## src/rtl/scan_pkg.sv

```systemverilog
// scan_pkg: shared types and sizing constants for the sram_scan16 scanner.
// Sum support in the top is compiled in with the SCAN_SUM_EN macro.
package scan_pkg;

    // Scanner FSM states
    typedef enum logic [1:0] {
        IDLE = 2'd0,
        SCAN = 2'd1,
        DONE = 2'd2
    } scan_state_t;

    // Memory geometry seen by the scanner
    localparam int SCAN_DEPTH = 16;
    localparam int SCAN_WIDTH = 32;

    // Sum of 16 words of 32 bits needs 4 extra bits and can never overflow
    localparam int SCAN_SUM_W = 36;

endpackage

```

## src/rtl/word_sel16.sv

```systemverilog
// word_sel16: combinational 16:1 word mux over the flat memory image.
// Word i occupies bits [WIDTH*i +: WIDTH] of the bus.
module word_sel16
    import scan_pkg::*;
#(
    parameter int WIDTH = SCAN_WIDTH
) (
    input  logic [SCAN_DEPTH*WIDTH-1:0] mem,
    input  logic [3:0]                  idx,
    output logic [WIDTH-1:0]            word
);

    // Pick the addressed word out of the flat bus
    always_comb begin
        word = mem[idx*WIDTH +: WIDTH];
    end

endmodule

```

## src/rtl/sram_scan16.sv

```systemverilog
// sram_scan16: sequential max/index scanner over a 16-word flat memory bus.
// On start it visits one word per cycle (read live from mem), then pulses
// done and presents the maximum word and its lowest index. Defining
// SCAN_SUM_EN adds a running 36-bit sum and the sum output port.
module sram_scan16
    import scan_pkg::*;
#(
    parameter int WIDTH = SCAN_WIDTH,
    parameter int DEPTH = SCAN_DEPTH
) (
    input  logic                   clk,
    input  logic                   reset,
    input  logic                   start,
    input  logic [DEPTH*WIDTH-1:0] mem,
    output logic                   busy,
    output logic                   done,
    output logic [WIDTH-1:0]       max_val,
`ifdef SCAN_SUM_EN
    output logic [SCAN_SUM_W-1:0]  sum,
`endif
    output logic [3:0]             max_idx
);

    localparam logic [3:0] LAST_IDX = 4'(DEPTH - 1);

    scan_state_t      state;
    logic [3:0]       idx;
    logic [WIDTH-1:0] acc_max;
    logic [3:0]       acc_idx;
    logic [WIDTH-1:0] word;
    logic [WIDTH-1:0] nxt_max;
    logic [3:0]       nxt_idx;

`ifdef SCAN_SUM_EN
    logic [SCAN_SUM_W-1:0] acc_sum;
    logic [SCAN_SUM_W-1:0] nxt_sum;
`endif

    word_sel16 #(
        .WIDTH (WIDTH)
    ) u_sel (
        .mem  (mem),
        .idx  (idx),
        .word (word)
    );

    // Next accumulator values; strict compare keeps the lowest index on ties
    always_comb begin
        nxt_max = acc_max;
        nxt_idx = acc_idx;
        if (word > acc_max) begin
            nxt_max = word;
            nxt_idx = idx;
        end
`ifdef SCAN_SUM_EN
        nxt_sum = acc_sum + {{(SCAN_SUM_W-WIDTH){1'b0}}, word};
`endif
    end

    // FSM, accumulators and registered result/status outputs
    always_ff @(posedge clk) begin
        if (reset) begin
            state   <= IDLE;
            idx     <= '0;
            acc_max <= '0;
            acc_idx <= '0;
            busy    <= 1'b0;
            done    <= 1'b0;
            max_val <= '0;
            max_idx <= '0;
`ifdef SCAN_SUM_EN
            acc_sum <= '0;
            sum     <= '0;
`endif
        end else begin
            done <= 1'b0;
            case (state)
                IDLE: begin
                    if (start) begin
                        state   <= SCAN;
                        busy    <= 1'b1;
                        idx     <= '0;
                        acc_max <= '0;
                        acc_idx <= '0;
`ifdef SCAN_SUM_EN
                        acc_sum <= '0;
`endif
                    end
                end
                SCAN: begin
                    acc_max <= nxt_max;
                    acc_idx <= nxt_idx;
`ifdef SCAN_SUM_EN
                    acc_sum <= nxt_sum;
`endif
                    idx <= idx + 4'd1;
                    // Results are loaded from the next-values so the last word counts
                    if (idx == LAST_IDX) begin
                        state   <= DONE;
                        busy    <= 1'b0;
                        done    <= 1'b1;
                        max_val <= nxt_max;
                        max_idx <= nxt_idx;
`ifdef SCAN_SUM_EN
                        sum     <= nxt_sum;
`endif
                    end
                end
                DONE: begin
                    if (start) begin
                        state   <= SCAN;
                        busy    <= 1'b1;
                        idx     <= '0;
                        acc_max <= '0;
                        acc_idx <= '0;
`ifdef SCAN_SUM_EN
                        acc_sum <= '0;
`endif
                    end else begin
                        state <= IDLE;
                    end
                end
                default: begin
                    state <= IDLE;
                    busy  <= 1'b0;
                end
            endcase
        end
    end

endmodule

```

## config.mk

```make
export PLATFORM = ihp-sg13g2
export DESIGN_NAME = sram_scan16
export DESIGN_NICKNAME = d
export VERILOG_FILES = /design/src/rtl/scan_pkg.sv /design/src/rtl/word_sel16.sv /design/src/rtl/sram_scan16.sv
export SDC_FILE = /design/constraint.sdc
export NUM_CORES = 1
export LEC_CHECK = 0
export ABC_AREA = 1
export BUFFER_PORTS_ARGS = -buffer_cell sg13g2_buf_2
export CAP_MARGIN = 20
export CELL_PAD_IN_SITES_DETAIL_PLACEMENT = 1
export CELL_PAD_IN_SITES_GLOBAL_PLACEMENT = 1
export CORE_ASPECT_RATIO = 0.5
export CORE_MARGIN = 20
export CORE_UTILIZATION = 37
export CTS_BUF_LIST = sg13g2_buf_4 sg13g2_buf_8 sg13g2_buf_16
export DETAILED_ROUTE_END_ITERATION = 8
export HOLD_SLACK_MARGIN = 0.02
export PLACE_DENSITY_LB_ADDON = 0.1
export SLEW_MARGIN = 15
export SYNTH_ARGS = -nofsm -noshare
export SYNTH_HDL_FRONTEND = slang
export SYNTH_SLANG_ARGS = --single-unit
```

## constraint.sdc

```tcl
create_clock -name clk -period 4.5 [get_ports clk]
set_clock_uncertainty 0.1 [all_clocks]
set_input_delay 0.9 -clock clk [delete_from_list [all_inputs] [get_ports clk]]
set_output_delay 0.9 -clock clk [all_outputs]
set_load 0.05 [all_outputs]
```

==> impl_metrics.yaml, run 1 <==
floorplan:
  core_area_sq_mm: 0.04696
  io_pins: 553
  initial_core_util_pct: 38.08
  tap_cells: 0
  dieWidth_microns: 350.9
  rows: 40
  dieArea_sq_mm: 0.06858
  die_h_microns: 195.4
clock_tree:
  post_cts_resized: 0
  cts_root_buffer: "buf_16"
  cts_buffers: 17
  cts_hold_buf: 0
  clk_pin_slew_ps: 30
  cts_setup_buffers: 0
  cts_tree: "built"
  htree_levels: 4
  clkLatencyLatePin_ps: 230
  cts.sinks: 80
  clockBufferDepth: 2
layout:
  final_cell_count_no_fill: 2324
  n_antenna_cell: 0
  mostFrequentLayoutCell: "buf_2"
  drive_above_1_share_pct: 27.62
  nets: 2841
  final_cell_mix: "buf_2 (553), nand3_1 (328), nand2_1 (300)"
  area_growth_pct: 31.94
setup_path:
  endpoint_kind: "flip-flop"
  crit_arrival_ps: 3610
  path_class: "flip-flop to flip-flop"
  crit_chain: "buf_1 > buf_1 > buf_1 > buf_1 > buf_1 > buf_1 > a21oi_1 > o21ai_1 > nand3_1 > nand3_1 > nand2_2 > nand2_1 > nand3_1 > nor4_2 > nand2_1 > nor2_2 > nand3_1 > buf_1 > buf_1 > buf_1 > nand3_1 > nand3_1 > a21oi_1"
  cp_slowest_stage_delay_ps: 270
  worstPathRequired_ps: 4480
  critPathMostFrequentCell: "buf_1"
  start_kind: "flip-flop"
  path_max_fanout: 8
  critical-path-slowest-cell: "buf_1"
outcome:
  outcome: "finished with violations"
  violations: "max-fanout violations"
global_route:
  first_global_vias: 13909
  grt_overflow: 0
  grt_usage_pct: 14.67
  antenna_found_initial: 0
  grt_start_max_net_pins: 17
  grt_pass1_wl_mm: 111.8
routing:
  vias_per_cell: 5.751
  wire_per_inst_microns: 34.63
  vias: 13366
  wirelength_mm: 80.48
  drc_errors: 0
  antenna_left: 0
  first_iter_violations: 754
  first_pass_iters: 5
synthesis:
  synthXorXnorAreaFrac_pct: 0.08118
  synth_compound_area_share_pct: 18.33
  syn_inst: 1618
  ys_seq_area_share_pct: 21.92
  synth_mux_area_share_pct: 0.1015
  yosys.area_share.simple_pct: 44.00
  yosysUniqueCellTypes: 30
  ys_seq_elements: 80
  synth_comb_area_leader: "simple AND/OR/NAND/NOR gates"
  syn_area_per_cell_sq_um: 11.05
  synth_area_sq_mm: 0.01788
  ys_warn_count: 1
min_path:
  hold_path_class: "flip-flop to flip-flop"
placement:
  portBuffers: 552
  place_inst: 2307
  place.gp.congestion: 0.5500
  dp.final_hpwl_mm: 71.67
sta:
  relSlewSlack_pct: 87.25
  finalHoldViolations: 0
  max_freq_mhz: 275.1
  setup_viol: 0
  fanout_violations: 1
  timing.final.crit_share_pct: 80.78
  fin_setup_tns_ps: 0
  drv_slew: 0
  fin_crit_ps: 3635
  rsz0062_at_grt: "false"
  tightest_slew_ps: 319.7
flow_run:
  cap_violations: 0
pwr:
  vdd_ir_drop_max_uv: 5027
  power.total_uw: 2543
  leakagePower_uw: 1.327
  p_per_area_mw_per_mm2: 107.8
## kinds of logic after synthesis
kind of cell	after synthesis
and+or+nand+nor	918
AOI/OAI and AO/OA	352
buffers and inverters	265
DFF	80
xor gates and xnor gates	1
muxes	1
other	1
## through the flow
step / area (sq um) / utilization (%) / hold slack [ps] / setup WS (ps)
finish: 23590 / 50.24 / 200.0 / 864.8
global route: 23590 / 50.24 / 223.3 / 504.3
detailed placement: 22820 / 48.60 / 198.0 / 964.6
floorplan: 18450 / - / 182.3 / 2069
global placement: 22820 / 48.60 / 193.7 / 1132
CTS: 23590 / 50.24 / 207.3 / 939.1
## final cells by class
cell class	instances	area, sq um
multi-input combinational	1272	11180
timing repair buffer	739	6367
sequential	80	3919
clock buffer	17	771.1
fill	3843	23360
tie	80	580.6
inverter	136	776.6
## routing by layer
metal / vias up / part of all wire, % / wire length (microns) / GRT usage [%]
Metal5: - / 0.12 / 95 / 0
Metal4: 8 / 2.7 / 2163 / 0.1169
Metal3: 276 / 46 / 37130 / 24.68
Metal2: 6312 / 51 / 41090 / 34.84
Metal1: 6770 / - / - / -
## sequential cells by signal, summed over array words and instances, names as in the netlist
register and flops:
acc_idx 4, acc_max 32, busy 1, done 1, idx 4, max_idx 4
max_val 32, state 2
## worst max-delay path, delay by kind of cell (launching register included)
| family | cells | cell delay (ps) |
|---|---|---|
| buffers and inverters | 9 | 1720 |
| and+or+nand+nor | 11 | 1160 |
| DFF | 1 | 260 |
| AOI/OAI and AO/OA | 3 | 250 |
## final timing paths
check / slack [ps] / cells past startpoint / start / end
worst max-delay path: 860 / 23 / idx[0]$_SDFFE_PP0P_ / acc_max[17]$_SDFFE_PP0P_
worst min-delay path: 200 / 2 / busy$_SDFFE_PP0P_ / busy$_SDFFE_PP0P_
worst max register to register: 860 / 23 / idx[0]$_SDFFE_PP0P_ / acc_max[17]$_SDFFE_PP0P_
worst min register to register: 200 / 2 / busy$_SDFFE_PP0P_ / busy$_SDFFE_PP0P_
## power breakdown
group          switching (uW)  total (uW)  internal (uW)
Sequential               14.5        1010           1000
Combinational             432         735            303
Clock                     247         792            544
## Yosys cell counts, drive strengths merged
master	n	area, sq um
mux2	1	18.14
and2	1	9.072
dfrbpq	80	3919
and3	1	12.70
o21ai	77	698.5
nand3	328	2976
inv	136	776.6
a22oi	35	379.7
tiehi	1	7.258
nor2	55	435.5
nand3b	12	152.4
nand2b	157	1424
nor4	2	32.66
xnor2	1	14.52
nor3	3	27.22
nand2	347	2689
a21oi	240	2199
nor2b	12	108.9
buf	129	1999
Note: power is estimated with default switching activity, not from simulation.
==> inputs of run 2 (changes only) <==
CORE_UTILIZATION = 35   (was 37)
clock period = 3.55 ns   (was 4.5 ns; I/O delays follow)
==> run 2 against run 1 <==
  * The run still ends with max-fanout violations unresolved
  * Total power grew 27%
  * Wire length grew 0.93%
  * Worst hold slack gained 1.9 ps
  * First-iteration DRC count shrank 0.27%
  * Worst setup slack lost 400 ps
  * Highest routed layer unchanged
==> impl_metrics.yaml, run 2 (synthesis results as in run 1) <==
floorplan:
  rows: 41
  io_pins: 553
  initial_core_util_pct: 36.15
  tap_cells: 0
  dieArea_sq_mm: 0.07187
  die_h_microns: 199.8
  dieWidth_microns: 359.7
  core_area_sq_mm: 0.04947
placement:
  portBuffers: 552
  place_inst: 2318
  place.gp.congestion: 0.5545
  dp.final_hpwl_mm: 72.13
layout:
  postLayoutCoreUtil_pct: 47.98
  final_cell_count_no_fill: 2335
  top_regs: "acc_max x32, max_val x32"
  n_antenna_cell: 0
  area_growth_pct: 32.74
  nets: 2852
  fill_cells: 4056
  drive_above_1_share_pct: 28.18
  mostFrequentLayoutCell: "buf_2"
  final_cell_mix: "buf_2 (566), nand3_1 (328), nand2_1 (300)"
global_route:
  grt_start_max_net_pins: 17
  grt_overflow: 0
  grt_pass1_wl_mm: 112.4
  grt_usage_pct: 14.20
  first_global_vias: 14038
  antenna_found_initial: 0
outcome:
  outcome: "finished with violations"
  violations: "max-fanout violations"
setup_path:
  cp_top_family: "simple AND/OR/NAND/NOR gates"
  path_max_fanout: 8
  critical-path-slowest-cell: "dfrbpq_1"
  crit_arrival_ps: 3080
  crit_chain: "buf_1 > buf_2 > buf_1 > buf_2 > buf_1 > nand2b_1 > nand3_1 > nand3_1 > nand3_1 > nand2_1 > nand2_1 > nand2_1 > nor2_2 > nand3_1 > nor2_2 > nand2_1 > nand2_1 > nand2_2 > nand2_2 > buf_1 > buf_1 > nand3_1 > nand3_1 > a21oi_1"
  cp_slowest_stage_delay_ps: 300
  start_kind: "flip-flop"
  path_class: "flip-flop to flip-flop"
  critPathBufInv: 7
  critPathMostFrequentCell: "nand3_1"
  endpoint_kind: "flip-flop"
  worstPathRequired_ps: 3540
flow_run:
  cap_violations: 0
clock_tree:
  cts_root_buffer: "buf_16"
  clockBufferDepth: 2
  clk_pin_slew_ps: 30
  cts_setup_buffers: 0
  post_cts_resized: 0
  cts_tree: "built"
  clkLatencyLatePin_ps: 220
  cts_hold_buf: 0
  cts.sinks: 80
  cts_buffers: 17
  htree_levels: 4
sta:
  fanout_violations: 1
  relSlewSlack_pct: 83.58
  fin_setup_tns_ps: 0
  tightest_slew_ps: 411.7
  setup_viol: 0
  timing.final.crit_share_pct: 87.05
  fin_crit_ps: 3090
  finalHoldViolations: 0
  drv_slew: 0
  rsz0062_at_grt: "false"
  max_freq_mhz: 323.6
routing:
  wirelength_metal2_mm: 41.29
  first_iter_violations: 752
  antenna_left: 0
  wl_metal4_mm: 3.483
  metal3_length_mm: 36.23
  vias_per_cell: 5.728
  wire_per_inst_microns: 34.79
  vias: 13375
  wirelength_mm: 81.23
  first_pass_iters: 4
  drc_errors: 0
min_path:
  hold_path_class: "flip-flop to flip-flop"
pwr:
  leakagePower_uw: 1.473
  p_per_area_mw_per_mm2: 135.7
  power.total_uw: 3221
  vdd_ir_drop_max_uv: 11560
==> run 2: worst min-delay path, cell delays in order, from the launching register on <==
cell	delay, ps
dfrbpq_1	170
nand2_1	40
a21oi_1	50
==> run 2: where the power goes <==
part           internal [uW]  switching [uW]
Sequential              1270            18.5
Clock                    690             304
Combinational            391             548
Total                   2350             871
==> run 2: metal layers <==
metal | vias up | part of all wire, % | track usage (%)
Metal5 | - | 0.28 | 0.1384
Metal4 | 4 | 4.3 | 0.3781
Metal3 | 333 | 45 | 23.08
Metal2 | 6245 | 51 | 34.39
Metal1 | 6793 | - | -
==> run 2: final cells by class <==
class	instances	area, sq um	area share [%]
multi-input combinational	1272	11180	47.10
inverter	136	776.6	3.272
tie	80	580.6	2.446
clock buffer	17	771.1	3.249
sequential	80	3919	16.51
timing repair buffer	750	6510	27.43
==> run 2: final timing paths <==
path                             endpoint                     from  slack [ps]  cells past startpoint
hold reg to reg   acc_idx[2]$_SDFFE_PP0P_  acc_idx[2]$_SDFFE_PP0P_         200                      2
setup reg to reg  acc_max[3]$_SDFFE_PP0P_      idx[0]$_SDFFE_PP0P_         460                     24
hold / removal    acc_idx[2]$_SDFFE_PP0P_  acc_idx[2]$_SDFFE_PP0P_         200                      2
setup / recovery  acc_max[3]$_SDFFE_PP0P_      idx[0]$_SDFFE_PP0P_         460                     24
==> run 2: through the flow <==
step | setup slack [ps] | cell area (sq um) | hold WS, ps
detailed placement | 475.4 | 22960 | 196.9
CTS | 462.2 | 23740 | 204.8
floorplan | 1309 | 18450 | 182.3
global route | 111.9 | 23740 | 216.3
global placement | 566.6 | 22960 | 192.7
finish | 459.8 | 23740 | 201.9
==> inputs of run 3 (changes only) <==
CORE_ASPECT_RATIO = 1.75   (was 0.5)
REMOVE_ABC_BUFFERS = 1   (was not set)
==> run 3 against run 2 <==
  * The run still ends with max-fanout violations unresolved
  * Sequential power is essentially flat
  * Critical path depth shrank 3
  * Non-clock buffer count grew 6
  * Design area grew 0.21%
  * Utilization shrank 0.64 points
  * Total power shrank 1.0%
  * First-iteration DRC count grew 24%
  * Register-to-register slack lost 180 ps
  * Highest routed layer unchanged
  * Die area shrank 0.54%
  * Combinational power shrank 2.6%
==> impl_metrics.yaml, run 3 (synthesis results as in run 1) <==
routing:
  vias: 13702
  wl_metal4_mm: 2.686
  drc_errors: 0
  metal3_length_mm: 37.30
  wire_per_inst_microns: 33.78
  first_pass_iters: 4
  vias_per_cell: 5.853
  first_iter_violations: 934
  antenna_left: 0
  wirelength_mm: 79.07
  wirelength_metal2_mm: 39.06
sta:
  timing.final.crit_share_pct: 92.12
  setup_viol: 0
  finalHoldViolations: 0
  fin_crit_ps: 3270
  rsz0062_at_grt: "false"
  drv_slew: 0
  fin_setup_tns_ps: 0
  fanout_violations: 1
  tightest_slew_ps: 347.4
  relSlewSlack_pct: 86.15
  max_freq_mhz: 305.8
layout:
  nets: 2858
  drive_above_1_share_pct: 28.36
  mostFrequentLayoutCell: "buf_2"
  postLayoutCoreUtil_pct: 47.35
  final_cell_mix: "buf_2 (571), nand3_1 (328), nand2_1 (300)"
  fill_cells: 4149
  top_regs: "acc_max x32, max_val x32"
  area_growth_pct: 33.03
  n_antenna_cell: 0
clock_tree:
  cts_setup_buffers: 0
  cts.sinks: 80
  cts_hold_buf: 0
  clkLatencyLatePin_ps: 220
  clk_pin_slew_ps: 20
  cts_root_buffer: "buf_16"
  cts_buffers: 17
  post_cts_resized: 0
  htree_levels: 4
  clockBufferDepth: 2
  cts_tree: "built"
flow_run:
  cap_violations: 0
floorplan:
  io_pins: 553
  tap_cells: 0
  core_area_sq_mm: 0.05024
  dieArea_sq_mm: 0.07148
  die_h_microns: 339.0
  dieWidth_microns: 210.9
  rows: 78
  initial_core_util_pct: 35.59
placement:
  place.gp.congestion: 0.6453
  portBuffers: 552
  dp.final_hpwl_mm: 70.53
global_route:
  grt_start_max_net_pins: 17
  grt_overflow: 0
  antenna_found_initial: 0
  first_global_vias: 13863
  grt_usage_pct: 14.12
  grt_pass1_wl_mm: 111.2
pwr:
  vdd_ir_drop_max_uv: 3887
  leakagePower_uw: 1.505
  p_per_area_mw_per_mm2: 134.0
setup_path:
  reg2reg_from: "idx[1]$_SDFFE_PP0P_"
  endpoint_kind: "flip-flop"
  worstPathRequired_ps: 3550
  cp-startpoint: "idx[1]$_SDFFE_PP0P_"
  path_max_fanout: 8
  crit_arrival_ps: 3270
  path_class: "flip-flop to flip-flop"
  start_kind: "flip-flop"
outcome:
  outcome: "finished with violations"
  violations: "max-fanout violations"
min_path:
  hold_path_class: "flip-flop to flip-flop"
  min_from: "busy$_SDFFE_PP0P_"
run 3: layer usage:
layer	global-route usage (%)	part of all wire, %	vias to the layer above
Metal3	23.37	47	322
Metal5	0	0.029	-
Metal2	33.90	49	6574
Metal1	-	-	6804
Metal4	0.2803	3.4	2
run 3: cell type report:
cell class	count	area [sq um]	area share (%)
flip-flops and latches	80	3919	16.48
tie cells	80	580.6	2.441
clock buffers	17	771.1	3.242
inverters	136	776.6	3.265
repair buffers	756	6561	27.58
multi-input cells	1272	11180	46.99
run 3: power breakdown:
part | internal [uW] | total [uW] | switching, uW
Clock | 689 | 985 | 295
Combinational | 388 | 915 | 527
Sequential | 1270 | 1290 | 19.5
run 3: worst paths after layout:
path | endpoint | slack (ps) | depth (start not counted)
worst max-delay path | max_val[5]$_SDFFE_PP0P_ | 280 | 21
worst min register to register | busy$_SDFFE_PP0P_ | 200 | 2
worst max register to register | max_val[5]$_SDFFE_PP0P_ | 280 | 21
worst min-delay path | busy$_SDFFE_PP0P_ | 200 | 2
run 3: stage by stage:
step	setup slack [ps]	instance area, sq um	std cells	hold slack, ps	power, uW
2_1_floorplan	-2362	16450	1568	176.6	1795
3_3_place_gp	383.7	23020	2324	188.1	2175
3_5_place_dp	293.0	23020	2324	198.5	2199
4_1_cts	303.1	23790	2341	206.6	3194
5_1_grt	27.79	23790	2341	215.3	3336
6_report	279.6	23790	2341	201.1	3188
run 3: worst max-delay path, cell delays in order, from the launching register on:
cell and delay (ps):
dfrbpq_1 280, inv_4 90, buf_1 290, buf_1 270, buf_1 210, nand3_1 120, nand3_1 60, nand3_1 80
nand2_1 130, inv_2 50, nand2_1 40, nand3_1 90, nor4_2 140, nand2_1 120, nor2_2 90, nand3_1 230
nand2_2 160, buf_1 190, buf_2 210, nand2_2 90, nand2_1 50, a21oi_1 60
